File: src/rtl/inst_encoder.sv
// inst_encoder: packs symbolic LEGv8-subset instructions into 32-bit machine words
// and writes them sequentially into instruction memory.
module inst_encoder #(
    parameter int ADDR_W    = 8,
    parameter int BASE_ADDR = 0,
    parameter int MAX_WORDS = 64
) (
    input  logic              i_clk,
    input  logic              i_rst_n,
    input  logic              i_start,
    input  logic              i_in_valid,
    output logic              o_in_ready,
    input  logic [3:0]        i_op_sel,
    input  logic [4:0]        i_rd,
    input  logic [4:0]        i_rn,
    input  logic [4:0]        i_rm,
    input  logic [5:0]        i_shamt,
    input  logic [25:0]       i_imm,
    input  logic              i_in_last,
    output logic              o_mem_we,
    output logic [ADDR_W-1:0] o_mem_addr,
    output logic [31:0]       o_mem_wdata,
    input  logic              i_mem_ready,
    output logic              o_err,
    output logic              o_done,
    output logic              o_full,
    output logic [6:0]        o_count
);
    typedef enum logic [2:0] {S_IDLE, S_ACCEPT, S_WRITE, S_DONE, S_FULL} state_t;
    state_t            r_state, w_next;
    logic [ADDR_W-1:0] r_addr;
    logic [31:0]       r_wdata, w_word;
    logic [6:0]        r_count;
    logic              r_err, r_last, w_illegal, w_hs, w_wr_done, w_restart;
    always_comb begin
        w_word    = '0;
        w_illegal = 1'b0;
        case (i_op_sel)
            4'd0: begin
                w_word    = {10'b1001000100, i_imm[11:0], i_rn, i_rd};
                w_illegal = |i_imm[25:12];
            end
            4'd1: w_word = {11'b10101011000, i_rm, 6'd0, i_rn, i_rd};
            4'd2: w_word = {11'b11101011000, i_rm, 6'd0, i_rn, i_rd};
            4'd3: w_word = {11'b11010011011, 5'd0, i_shamt, i_rn, i_rd};
            4'd4: w_word = {11'b11010011010, 5'd0, i_shamt, i_rn, i_rd};
            4'd5: w_word = {11'b10011011000, i_rm, 6'b011111, i_rn, i_rd};
            4'd6, 4'd7: begin
                w_word    = {(i_op_sel[0] ? 11'b11111000000 : 11'b11111000010), i_imm[8:0], 2'b00, i_rn, i_rd};
                w_illegal = i_imm[25:8] != {18{i_imm[8]}};
            end
            4'd8: w_word = {6'b000101, i_imm};
            4'd9: begin
                w_word    = {8'b01010100, i_imm[18:0], 5'b01011};
                w_illegal = i_imm[25:18] != {8{i_imm[18]}};
            end
            4'd10: begin
                w_word    = {8'b10110100, i_imm[18:0], i_rd};
                w_illegal = i_imm[25:18] != {8{i_imm[18]}};
            end
            default: w_illegal = 1'b1;
        endcase
    end
    // start is ignored only while a write is outstanding
    assign w_restart = i_start && r_state != S_WRITE;
    assign w_hs      = r_state == S_ACCEPT && i_in_valid && !i_start;
    assign w_wr_done = r_state == S_WRITE && i_mem_ready;
    always_comb begin
        w_next = r_state;
        if (w_restart)
            w_next = S_ACCEPT;
        else if (w_hs && !w_illegal)
            w_next = S_WRITE;
        else if (w_wr_done)
            w_next = r_last ? S_DONE : (r_count + 7'd1 == 7'(MAX_WORDS)) ? S_FULL : S_ACCEPT;
    end
    always_ff @(posedge i_clk or negedge i_rst_n) begin
        if (!i_rst_n) begin
            r_state <= S_IDLE;
            r_addr  <= ADDR_W'(BASE_ADDR);
            r_wdata <= '0;
            r_count <= '0;
            r_err   <= 1'b0;
            r_last  <= 1'b0;
        end else begin
            r_state <= w_next;
            r_err   <= w_hs && w_illegal;
            if (w_restart) begin
                r_addr  <= ADDR_W'(BASE_ADDR);
                r_count <= '0;
            end else if (w_hs && !w_illegal) begin
                r_wdata <= w_word;
                r_last  <= i_in_last;
            end else if (w_wr_done) begin
                r_count <= r_count + 7'd1;
                r_addr  <= r_addr + ADDR_W'(4);
            end
        end
    end
    assign o_in_ready  = r_state == S_ACCEPT;
    assign o_mem_we    = r_state == S_WRITE;
    assign o_done      = r_state == S_DONE;
    assign o_full      = r_state == S_FULL;
    assign o_mem_addr  = r_addr;
    assign o_mem_wdata = r_wdata;
    assign o_count     = r_count;
    assign o_err       = r_err;
endmodule

File: config.mk
export PLATFORM = ihp-sg13g2
export DESIGN_NAME = inst_encoder
export DESIGN_NICKNAME = d
export VERILOG_FILES = /design/src/rtl/inst_encoder.sv
export SDC_FILE = /design/constraint.sdc
export NUM_CORES = 1
export LEC_CHECK = 0
export ABC_AREA = 1
export BUFFER_PORTS_ARGS = -buffer_cell sg13g2_buf_2
export CORE_UTILIZATION = 45
export CTS_CLUSTER_DIAMETER = 200
export DETAILED_ROUTE_END_ITERATION = 10
export PLACE_DENSITY = 0.68
export SLEW_MARGIN = 30
export SYNTH_ARGS = -nofsm -noshare
export SYNTH_HDL_FRONTEND = slang
export SYNTH_SLANG_ARGS = --single-unit
export TNS_END_PERCENT = 5
File: constraint.sdc
create_clock -name i_clk -period 2.2 [get_ports i_clk]
set_clock_uncertainty 0.2 [all_clocks]
set_input_delay 0.33 -clock i_clk [delete_from_list [all_inputs] [get_ports i_clk]]
set_output_delay 0.33 -clock i_clk [all_outputs]
set_load 0.01 [all_outputs]
==> results.md, run 1 <==
- Core Footprint: approximately 0.012 sq mm
- Pin count of the biggest net entering global routing: 9
- Final TNS setup: 0 ns
- Share of layout cells above drive strength 1: about a quarter
- Routed wl Metal3: slightly below 7 mm
- Metal2 wire length: between 6 and 7 mm
- Setup Crit Path Kind: input pin to flip-flop
- Max-fanout violation count: 0
- Most frequent cells in the layout: 131 x nand2_1, 107 x buf_2, 50 x dfrbpq_1, 42 x nand4_1, 39 x buf_1
- Cts hold-fix bufs: 0
- Worst slack at placement: slightly below 0.04 ns
- WP data arrival: ~1.9 ns
- Final antenna-violating net count: 0
- Num ports: 109
- Placed cells: 564
- CTS tree: built
- Post-DP HPWL: 11.80 mm
- Cell Count, Final, Fillers Out: just under 600
- Metal4 WL post-DR: roughly 580 um
- RePlAce Congestion: about 0.58
- Post-DP Area: approximately 0.0068 sq mm
- Maximum VDD drop: just under 4 mV
- # diodes: 0
- PortBufs: between 100 and 150
- Design Area, Final: between 0.006 and 0.007 sq mm
- Global-route wire length before repair: 22.10 mm
- Status: finished clean
- Required time worst endpoint: 2.12 ns
- Warnings, synthesis: 1
- Area contributors post-synth: dfrbpq_1 43%, nand2_1 17%, nand4_1 7.9%, nor2_1 4.2%, nand2_2 4.0%
- CP max stage cell: nand3_1
- Max transition margin: between 80% and 90%
- Initial antenna violation count: 0
- Gr ovfl total: 0
- CTS Buf Count: 9
- Most frequent CP cell: nand2_2
- WL final: roughly 14 mm
- DIE AREA: about 0.022 sq mm
- Max-slew violation count: 0
- Worst-path cell chain: buf_2, inv_2, nor2_1, nand2_2, inv_4, nor2_2, nand2_2, nand2_2, nor2b_2, nand3_1, buf_2, buf_1, nand2_2, nand2_1
- Clock Sinks: 50
- DRT iter0 DRCs: approximately 220
- CP delay by family, top: simple AND/OR/NAND/NOR gates
- Tap Count: 0
- Final period utilization: roughly nine tenths
- Min-delay worst type: input pin to flip-flop
- Initial Utilization: approximately 47%
- Average routed wire per standard cell: between 20 and 25 um
- Fin. Hold Viols: 0
- Syn-to-layout area delta: 21.20%
- Post-CTS setup buffer count: 0
- Min Clock Period, post-route: about 1.9 ns
- Synth Area per Inst: 13.21 sq um
- Num rows: 29
- Total track usage: 8.895%
- Number of vias per cell: just under 6
- Critical path endpoint category: flip-flop
- Number of distinct library cells after synthesis: 29
- Die width: 148.1 um
- Clk root buf: buf_4
- Static Leakage: 359.8 nW
- Initial DRT Pass Iterations: 4
- Register area share after synthesis: 42.54%
- Cell taking the most area after synthesis: dfrbpq_1
- Mapped cell area: ~0.0058 sq mm
- Final setup fails: 0
- CP startpoint kind: input pin
- Max cap viols: 0
- Worst-Skew Late Latency: about 0.23 ns
- Clk buf depth: 2
- DIE HEIGHT: roughly 150 um
- Power Dens Cells: 344.3 mW/mm^2
- Area share of the largest cell type after synthesis: between 40% and 50%
- WP buf/inv: 5
- RSZ-0062 raised after global routing: no
- Utilization after layout: around 56%
- #FFs+latches synth: 50
- Commonest non-fill, non-tap cell in the layout: nand2_1
- PnR worst setup slack: 0.2626 ns
- Via count: ~3,400
- Clock-pin slew on the worst setup and hold paths: roughly 0.060 ns
- DRC: 0
- Nets: ~630
- Post-cts sizing count: 0
- Worst Tran Pin Value: 0.3204 ns
- Crit path max fanout: 7
- Cell count after synthesis: approximately 440
- FMAX: slightly above 500 MHz
- H-tree levels: 3
- Vias in the first global route: around 3,500
- CP max stage delay: between 0.15 and 0.2 ns
## per-stage QoR
| step | total power [W] | hold slack (ns) |
|---|---|---|
| floorplan | 0.001798 | 0.08398 |
| global placement | 0.002051 | 0.07678 |
| detailed placement | 0.002062 | 0.08245 |
| CTS | 0.002426 | 0.06894 |
| global route | 0.002519 | 0.05562 |
| finish | 0.002403 | 0.08231 |
## final cells by class
cell class | instances | area [sq um]
clock buffers | 9 | 130.6
tie cells | 2 | 14.52
multi-input cells | 332 | 2885
repair buffers | 147 | 1277
inverters | 33 | 190.5
flip-flops and latches | 50 | 2449
clock inverters | 6 | 32.66
fillers | 747 | 5385
## path summary, 6_finish.rpt
| check | startpoint | endpoint | slack, ns | cells past startpoint |
|---|---|---|---|---|
| hold / removal | i_in_last | r_last$_DFFE_PN0P_ | 0.08 | 3 |
| hold reg to reg | o_mem_wdata[0]$_DFFE_PN0P_ | o_mem_wdata[0]$_DFFE_PN0P_ | 0.09 | 2 |
| min in group asynchronous | i_rst_n | o_mem_wdata[23]$_DFFE_PN0P_ | 0.12 | 1 |
| setup / recovery | i_op_sel[3] | o_mem_wdata[25]$_DFFE_PN0P_ | 0.26 | 14 |
| setup reg to reg | r_state[1]$_DFFE_PN0P_ | o_mem_addr[7]$_DFFE_PN0P_ | 0.63 | 10 |
| max in group asynchronous | i_rst_n | o_mem_addr[6]$_DFFE_PN0P_ | 1.14 | 3 |
## sequential cells by signal, indices dropped and copies added (netlist names)
register	cells
o_mem_wdata	32
o_count	7
o_mem_addr	6
r_state	3
o_err	1
r_last	1
## logic make-up (layout without fill, tap and decap cells)
kind of cell	Yosys count	count (layout)	synth area share (%)
AO/OA/AOI/OAI	47	47	7.838
XOR/XNOR	2	2	0.5041
buffers and inverters	53	195	7.247
flip-flops	50	50	42.54
other	1	2	0.1260
AND/OR/NAND/NOR	283	283	41.75
## where the power goes
part           switching [W]  internal (W)
sequential         0.0000739       0.00147
combinational       0.000264      0.000225
clock               0.000208      0.000159
## layer usage
layer / vias to the layer above / GRT usage [%] / part of all wire (%)
Metal1: 1775 / - / -
Metal5: - / 0 / 0
Metal2: 1487 / 20.78 / 48
Metal3: 104 / 15.21 / 48
Metal4: 0 / 0.1889 / 4.0
## synthesized netlist by cell type
cell        n
a21o_1      1
a21oi_1    12
a22oi_1    12
and2_1      2
and3_1      2
buf_1      13
buf_2       1
buf_4       2
buf_8       4
dfrbpq_1   50
inv_1      29
inv_2       3
inv_4       1
nand2_1   131
nand2_2    21
nand2b_1    2
nand3_1    19
nand4_1    42
nor2_1     33
nor2_2      4
nor2b_1    10
nor2b_2     1
nor3_1     14
nor4_1      1
o21ai_1    22
or2_1       1
tielo       1
xnor2_1     1
xor2_1      1
## worst register-to-register path, stage delays in order (launching register included)
cell      delay, ns
dfrbpq_1       0.19
inv_1          0.06
nor3_1         0.18
nand2_1        0.25
nor2_1         0.16
nand2_1        0.07
inv_1          0.07
nand2_1        0.05
inv_1          0.06
o21ai_1        0.07
a21oi_1        0.07
Note: power is estimated with default switching activity, not from simulation.
==> inputs of run 2 (changes only) <==
--- a/config.mk
+++ b/config.mk
@@ -5,12 +5,11 @@
 export SDC_FILE = /design/constraint.sdc
 export NUM_CORES = 1
 export LEC_CHECK = 0
-export ABC_AREA = 1
 export BUFFER_PORTS_ARGS = -buffer_cell sg13g2_buf_2
-export CORE_UTILIZATION = 45
+export CORE_UTILIZATION = 52
 export CTS_CLUSTER_DIAMETER = 200
 export DETAILED_ROUTE_END_ITERATION = 10
-export PLACE_DENSITY = 0.68
+export PLACE_DENSITY = 0.79
 export SLEW_MARGIN = 30
 export SYNTH_ARGS = -nofsm -noshare
 export SYNTH_HDL_FRONTEND = slang
==> run 2 against run 1 <==
Fmax is 12% higher. Sequential power is 3% higher. Routed wire length down 7.3%. First-iteration DRC count is 15% higher. Largest power group unchanged. Non-clock buffer count is 4 lower. Core utilization grew 8.5 points.
==> results.md, run 2 <==
- WP data arrival: 1.64 ns
- Syn-to-layout area delta: 19.64%
- Cell depth of the worst setup path: 10
- Max cap viols: 0
- Multi-input logic area: between 0.002 and 0.003 sq mm
- Min-delay worst type: input pin to async pin
- Required time worst endpoint: ~2.1 ns
- Most common cell in the netlist: dfrbpq_1
- Most frequent cells in the layout: 107 x buf_2, 50 x dfrbpq_1, 49 x nor2_1, 38 x a21oi_1, 35 x buf_1
- Max FFs per register: 32
- Cell count after synthesis: 345
- FMAX: between 500 and 600 MHz
- Number of distinct library cells after synthesis: 30
- Die width: 137.2 um
- Max-slew violation count: 0
- Share of layout cells above drive strength 1: about a quarter
- Nets: ~530
- Initial DRT Pass Iterations: 4
- Max transition margin: 89.19%
- Via count: 3,062
- CP delay by family, top: simple AND/OR/NAND/NOR gates
- CP startpoint kind: input pin
- Filler cell count: ~520
- Post-DP Area: roughly 0.0063 sq mm
- Reg2reg end: o_mem_wdata[12]$_DFFE_PN0P_
- H-tree levels: 3
- Num rows: 26
- Warnings, synthesis: 1
- Static Leakage: 252.5 nW
- Primary FF master, synth: dfrbpq_1
- Max-fanout violation count: 0
- Register area share after synthesis: a little under half
- CP max stage cell: nor4_2
- CTS Buf Count: 9
- DIE AREA: about 0.019 sq mm
- Initial antenna violation count: 0
- DRC: 0
- RePlAce Congestion: slightly above 0.6
- Simple-gate share of the synthesized area: between 20% and 30%
- Post-CTS setup buffer count: 0
- Tap Count: 0
- Mux contribution to synthesized area: approximately 2.7%
- Vias in the first global route: a little over 3,000
- Clk root buf: buf_4
- Worst-path cell chain: buf_2, nor4_2, and4_1, a221oi_1, nor4_2, buf_8, buf_1, buf_1, nor2_1, a21oi_1
- Post-cts sizing count: 0
- Commonest non-fill, non-tap cell in the layout: buf_2
- Area contributors post-synth: dfrbpq_1 45%, nor2_1 6.5%, a21oi_1 6.3%, a22oi_1 4.8%, o21ai_1 4.3%
- Clock Sinks: 50
- Total track usage: under 10%
- Min Clock Period, post-route: around 1.7 ns
- Status: finished clean
- Post-synthesis xor/xnor area fraction: 3.207%
- Synth Area per Inst: between 15 and 20 sq um
- RSZ-0062 raised after global routing: no
- Final TNS setup: 0 ns
- Power Dens Cells: roughly 380 mW/mm^2
- # diodes: 0
- Post-DP HPWL: about 11 mm
- Average routed wire per standard cell: roughly 28 um
- Global-route wire length before repair: 20.74 mm
- PortBufs: roughly 110
- Clk buf depth: 2
- Post-synth top cells: 50 x dfrbpq_1, 49 x nor2_1, 38 x a21oi_1, 26 x nand2_1, 26 x o21ai_1
- Clock-pin slew on the worst setup and hold paths: roughly 0.050 ns
- Reg area: between 0.002 and 0.0025 sq mm
- DRT iter0 DRCs: approximately 260
- Largest family of logic cells by synthesized area: simple AND/OR/NAND/NOR gates
- Setup crit end: o_mem_wdata[12]$_DFFE_PN0P_
- Final antenna-violating net count: 0
- Gr ovfl total: 0
- Register-to-Register Path Depth: 9
- Initial Utilization: 54.32%
- Worst R2R Start: r_state[0]$_DFFE_PN0P_
- DIE HEIGHT: approximately 140 um
- Cts hold-fix bufs: 0
- #FFs+latches synth: 50
- WP buf/inv: 4
- Crit path max fanout: 8
- Fin. Hold Viols: 0
- Cell taking the most area after synthesis: dfrbpq_1
- Core Footprint: 0.01000 sq mm
- Compound-Gate Fraction of Synth Area: 19.39%
- CP startpoint: i_imm[20]
- Worst Tran Pin Value: between 0.2 and 0.3 ns
- Worst-Skew Late Latency: 0.23 ns
- Number of vias per cell: roughly 6.4
- CP max stage delay: 0.21 ns
- Final period utilization: 78.92%
- Maximum VDD drop: between 4 and 5 mV
- Setup Crit Path Kind: input pin to flip-flop
- Worst reg2reg setup slack: approximately 0.47 ns
- Critical path endpoint category: flip-flop
- Design Area, Final: ~0.0065 sq mm
- Final setup fails: 0
- WL final: ~13 mm
- Num ports: about 110
- Mapped cell area: approximately 0.0054 sq mm
- CTS tree: built
- Pin count of the biggest net entering global routing: 9
- Area share of the largest cell type after synthesis: a little under half
-- run 2: changes by cell type after synthesis, moves of 10 or more --
cell      previous run  this run
nand2_1            131        26
nand4_1             42         6
a21oi_1             12        38
nand2_2             21         0
nor2_1              33        49
inv_1               29        14
a221oi_1             0        12
a22oi_1             12        24
nand3_1             19         9
-- run 2: worst min-delay path by stage --
| stage | startpoint | endpoint |
|---|---|---|
| 3_5_place_dp | o_mem_wdata[2]$_DFFE_PN0P_ | o_mem_wdata[2]$_DFFE_PN0P_ |
| 3_3_place_gp | o_mem_wdata[2]$_DFFE_PN0P_ | o_mem_wdata[2]$_DFFE_PN0P_ |
| 2_1_floorplan | r_state[2]$_DFFE_PN0P_ | r_state[2]$_DFFE_PN0P_ |
| 4_1_cts | i_rst_n | o_count[5]$_DFFE_PN0P_ |
| 6_report | i_rst_n | o_count[5]$_DFFE_PN0P_ |
| 5_1_grt | i_rst_n | o_count[5]$_DFFE_PN0P_ |
-- run 2: final cells by class --
| cell class | count | share of cell area [%] |
|---|---|---|
| inverters | 14 | 1.173 |
| flip-flops and latches | 50 | 37.69 |
| repair buffers | 143 | 19.21 |
| clock buffers | 9 | 2.010 |
| tie cells | 2 | 0.2233 |
| clock inverters | 6 | 0.5025 |
| multi-input cells | 256 | 39.20 |
-- run 2: through the flow --
step,power (W),hold slack [ns],setup slack [ns],utilization (%),instances
final,0.002492,0.09010,0.4638,64.99,480
after global routing,0.002602,0.06609,0.3037,64.99,480
after CTS,0.002507,0.08306,0.4713,64.99,480
after detailed placement,0.002150,0.09472,0.2366,63.35,465
after global placement,0.002137,0.09135,0.2788,63.35,465
after floorplan,0.001858,0.09046,0.5853,-,346
-- run 2: metal layers --
| metal | routed length, um | vias up | global-route usage (%) |
|---|---|---|---|
| Metal4 | 779 | 7 | 0.4163 |
| Metal2 | 6256 | 1386 | 23.90 |
| Metal3 | 6157 | 140 | 15.52 |
| Metal5 | 28 | - | 0 |
| Metal1 | - | 1529 | - |
-- run 2: logic make-up after synthesis --
| kind of cell | after synthesis |
|---|---|
| and+or+nand+nor | 133 |
| other | 1 |
| muxes | 8 |
| xor gates and xnor gates | 12 |
| buffers and inverters | 38 |
| AOI/OAI and AO/OA | 103 |
| DFF | 50 |
-- run 2: where the power goes --
part / internal, W / total, W / switching [W]
logic: 0.000251 / 0.000533 / 0.000281
clock network: 0.000159 / 0.000360 / 0.000200
registers: 0.00152 / 0.00160 / 0.0000832
total: 0.00193 / 0.00249 / 0.000565
==> inputs of run 3 (changes only) <==
--- a/config.mk
+++ b/config.mk
@@ -6,10 +6,10 @@
 export NUM_CORES = 1
 export LEC_CHECK = 0
 export BUFFER_PORTS_ARGS = -buffer_cell sg13g2_buf_2
-export CORE_UTILIZATION = 52
+export CORE_UTILIZATION = 47
 export CTS_CLUSTER_DIAMETER = 200
 export DETAILED_ROUTE_END_ITERATION = 10
-export PLACE_DENSITY = 0.79
+export PLACE_DENSITY = 0.75
 export SLEW_MARGIN = 30
 export SYNTH_ARGS = -nofsm -noshare
 export SYNTH_HDL_FRONTEND = slang
==> constraint.sdc (replaced) <==
create_clock -name i_clk -period 1.5 [get_ports i_clk]
set_clock_uncertainty 0.2 [all_clocks]
set_input_delay 0.225 -clock i_clk [delete_from_list [all_inputs] [get_ports i_clk]]
set_output_delay 0.225 -clock i_clk [all_outputs]
set_load 0.01 [all_outputs]
==> run 3 against run 2 <==
Critical path depth fell by 2. Sequential share of layout area fell by 4.5 points. First-iteration DRC count rose by 29%. Via count rose by 9.6%. The flow now finishes with violations (setup timing). Worst setup slack got worse by 0.49 ns. Critical path type unchanged. Routed wire length rose by 11%. Total power rose by 52%. Non-clock buffer count rose by 71. Clock power rose by 47%.
==> results.md, run 3 (synthesis results as in run 2) <==
- Status: finished with violations
- Failing checks: setup timing
- WL final: ~15 mm
- Vias in the first global route: approximately 3,400
- WP data arrival: ~1.4 ns
- Initial antenna violation count: 0
- Initial Utilization: between 40% and 50%
- RePlAce Congestion: ~0.53
- CP max stage cell: nor4_2
- Critical path endpoint category: flip-flop
- Reg2reg end: o_mem_wdata[29]$_DFFE_PN0P_
- Worst-path cell chain: buf_2, nor4_2, nand4_1, a21o_1, nor4_2, buf_2, buf_8, mux2_1
- Commonest non-fill, non-tap cell in the layout: buf_2
- PnR worst setup slack: -0.02463 ns
- Power Dens Cells: roughly 500 mW/mm^2
- Worst Tran Pin Value: roughly 0.28 ns
- Clk root buf: buf_4
- Filler cell count: roughly 600
- Placed cells: 522
- CP max stage delay: roughly 0.2 ns
- Worst R2R Start: r_state[0]$_DFFE_PN0P_
- Gr ovfl total: 0
- Static Leakage: just under 300 nW
- Hold Crit Depth: 3
- Maximum VDD drop: just under 6 mV
- Metal4 WL post-DR: around 930 um
- Die width: ~140 um
- Total power: about 0.0038 W
- Tap Count: 0
- Final setup fails: 9
- Min Hold Slack: 0.02015 ns
- Worst reg2reg setup slack: around 0.03 ns
- Number of vias per cell: 6.089
- Min Clock Period, post-route: 1.525 ns
- Pin count of the biggest net entering global routing: 9
- CTS tree: built
- DRC: 0
- Share of layout cells above drive strength 1: between 20% and 30%
- H-tree levels: 3
- Clk buf depth: 2
- Metal2 wire length: roughly 7.6 mm
- DRT iter0 DRCs: roughly 330
- PortBufs: approximately 110
- DIE AREA: 0.02031 sq mm
- Design Area, Final: approximately 0.0074 sq mm
- Post-DP Area: slightly below 0.007 sq mm
- Register-to-Register Path Depth: 8
- Num ports: 109
- CP startpoint kind: input pin
- Min-delay worst type: input pin to flip-flop
- # diodes: 0
- Clock-pin slew on the worst setup and hold paths: 0.05 ns
- Post-DP HPWL: between 10 and 15 mm
- Fin. Hold Viols: 0
- Final antenna-violating net count: 0
- Most frequent cells in the layout: 118 x buf_2, 79 x buf_1, 49 x dfrbpq_1, 44 x nor2_1, 31 x a21oi_1
- Final period utilization: 101.6%
- Max cap viols: 0
- RSZ-0062 raised after global routing: yes
- FMAX: 655.9 MHz
- Num rows: 28
- Nets: around 600
- Hold wc startpoint: i_shamt[3]
- Max transition margin: between 80% and 90%
- Max-slew violation count: 0
- Max FFs per register: 32
- Core Footprint: ~0.011 sq mm
- Hold EP: o_mem_wdata[13]$_DFFE_PN0P_
- Cell Count, Final, Fillers Out: 551
- Setup Crit Path Kind: input pin to flip-flop
- Final TNS setup: -0.1415 ns
- Total track usage: approximately a tenth
- Required time worst endpoint: 1.41 ns
- Crit path max fanout: 8
- Global-route wire length before repair: ~22 mm
- Routed wl Metal3: a little over 6 mm
- Max-fanout violation count: 0
- Average routed wire per standard cell: between 20 and 30 um
- DIE HEIGHT: between 100 and 150 um
- Via count: 3,355
- CTS Buf Count: 9
- Initial DRT Pass Iterations: 4
- Clock Sinks: 50
- Syn-to-layout area delta: 36.04%
- Worst-Skew Late Latency: roughly 0.23 ns
==> run 3: worst max-delay path, delay by kind of cell <==
kind,cells,cell delay (ns)
buffers and inverters,3,0.36
AND/OR/NAND/NOR,3,0.55
multiplexers,1,0.15
AO/OA/AOI/OAI,1,0.15
==> run 3: how the worst max path moves through the flow <==
stage                 from                          end  slack, ns
3_3_place_gp     i_imm[23]  o_mem_wdata[31]$_DFFE_PN0P_      -0.20
6_report         i_imm[24]  o_mem_wdata[29]$_DFFE_PN0P_      -0.02
5_1_grt          i_imm[23]   o_mem_wdata[5]$_DFFE_PN0P_      -0.05
2_1_floorplan  i_op_sel[3]  o_mem_wdata[31]$_DFFE_PN0P_      0.003
4_1_cts          i_imm[25]  o_mem_wdata[29]$_DFFE_PN0P_      -0.02
3_5_place_dp     i_imm[23]  o_mem_wdata[29]$_DFFE_PN0P_      -0.28
==> run 3: through the flow <==
stage,util [%],setup WS [ns]
2_1_floorplan,-,0.002610
3_3_place_gp,60.54,-0.1960
3_5_place_dp,60.54,-0.2756
4_1_cts,63.07,-0.01719
5_1_grt,65.23,-0.05272
6_report,65.23,-0.02463
==> run 3: metal layers <==
| metal | vias to the layer above | GRT usage (%) | part of all wire, % |
|---|---|---|---|
| Metal5 | - | 0 | 0.23 |
| Metal4 | 4 | 0.2305 | 6.3 |
| Metal3 | 166 | 14.68 | 42 |
| Metal2 | 1514 | 25.45 | 52 |
| Metal1 | 1671 | - | - |
==> run 3: report_power, final <==
group | internal (W) | total, W | switching, W
Clock | 0.000233 | 0.000529 | 0.000296
Combinational | 0.000457 | 0.000916 | 0.000459
Sequential | 0.00222 | 0.00235 | 0.000125
Total | 0.00291 | 0.00379 | 0.000879
==> run 3: what timing repair did <==
action	CTS	global route
hold buffers	3	1
setup buffers	3	7
gates resized for setup	7	22
pin swaps	5	8
cloned	0	0
setup endpoints to repair	16	33
hold endpoints to repair	3	3
==> run 3: area by class of cell <==
cell class / count / area (sq um) / share of cell area, %
tie: 2 / 14.52 / 0.1964
sequential: 50 / 2451 / 33.17
inverter: 14 / 76.20 / 1.031
clock buffer: 9 / 130.6 / 1.768
clock inverter: 6 / 32.66 / 0.4419
timing repair buffer: 214 / 2072 / 28.04
multi-input combinational: 256 / 2613 / 35.35
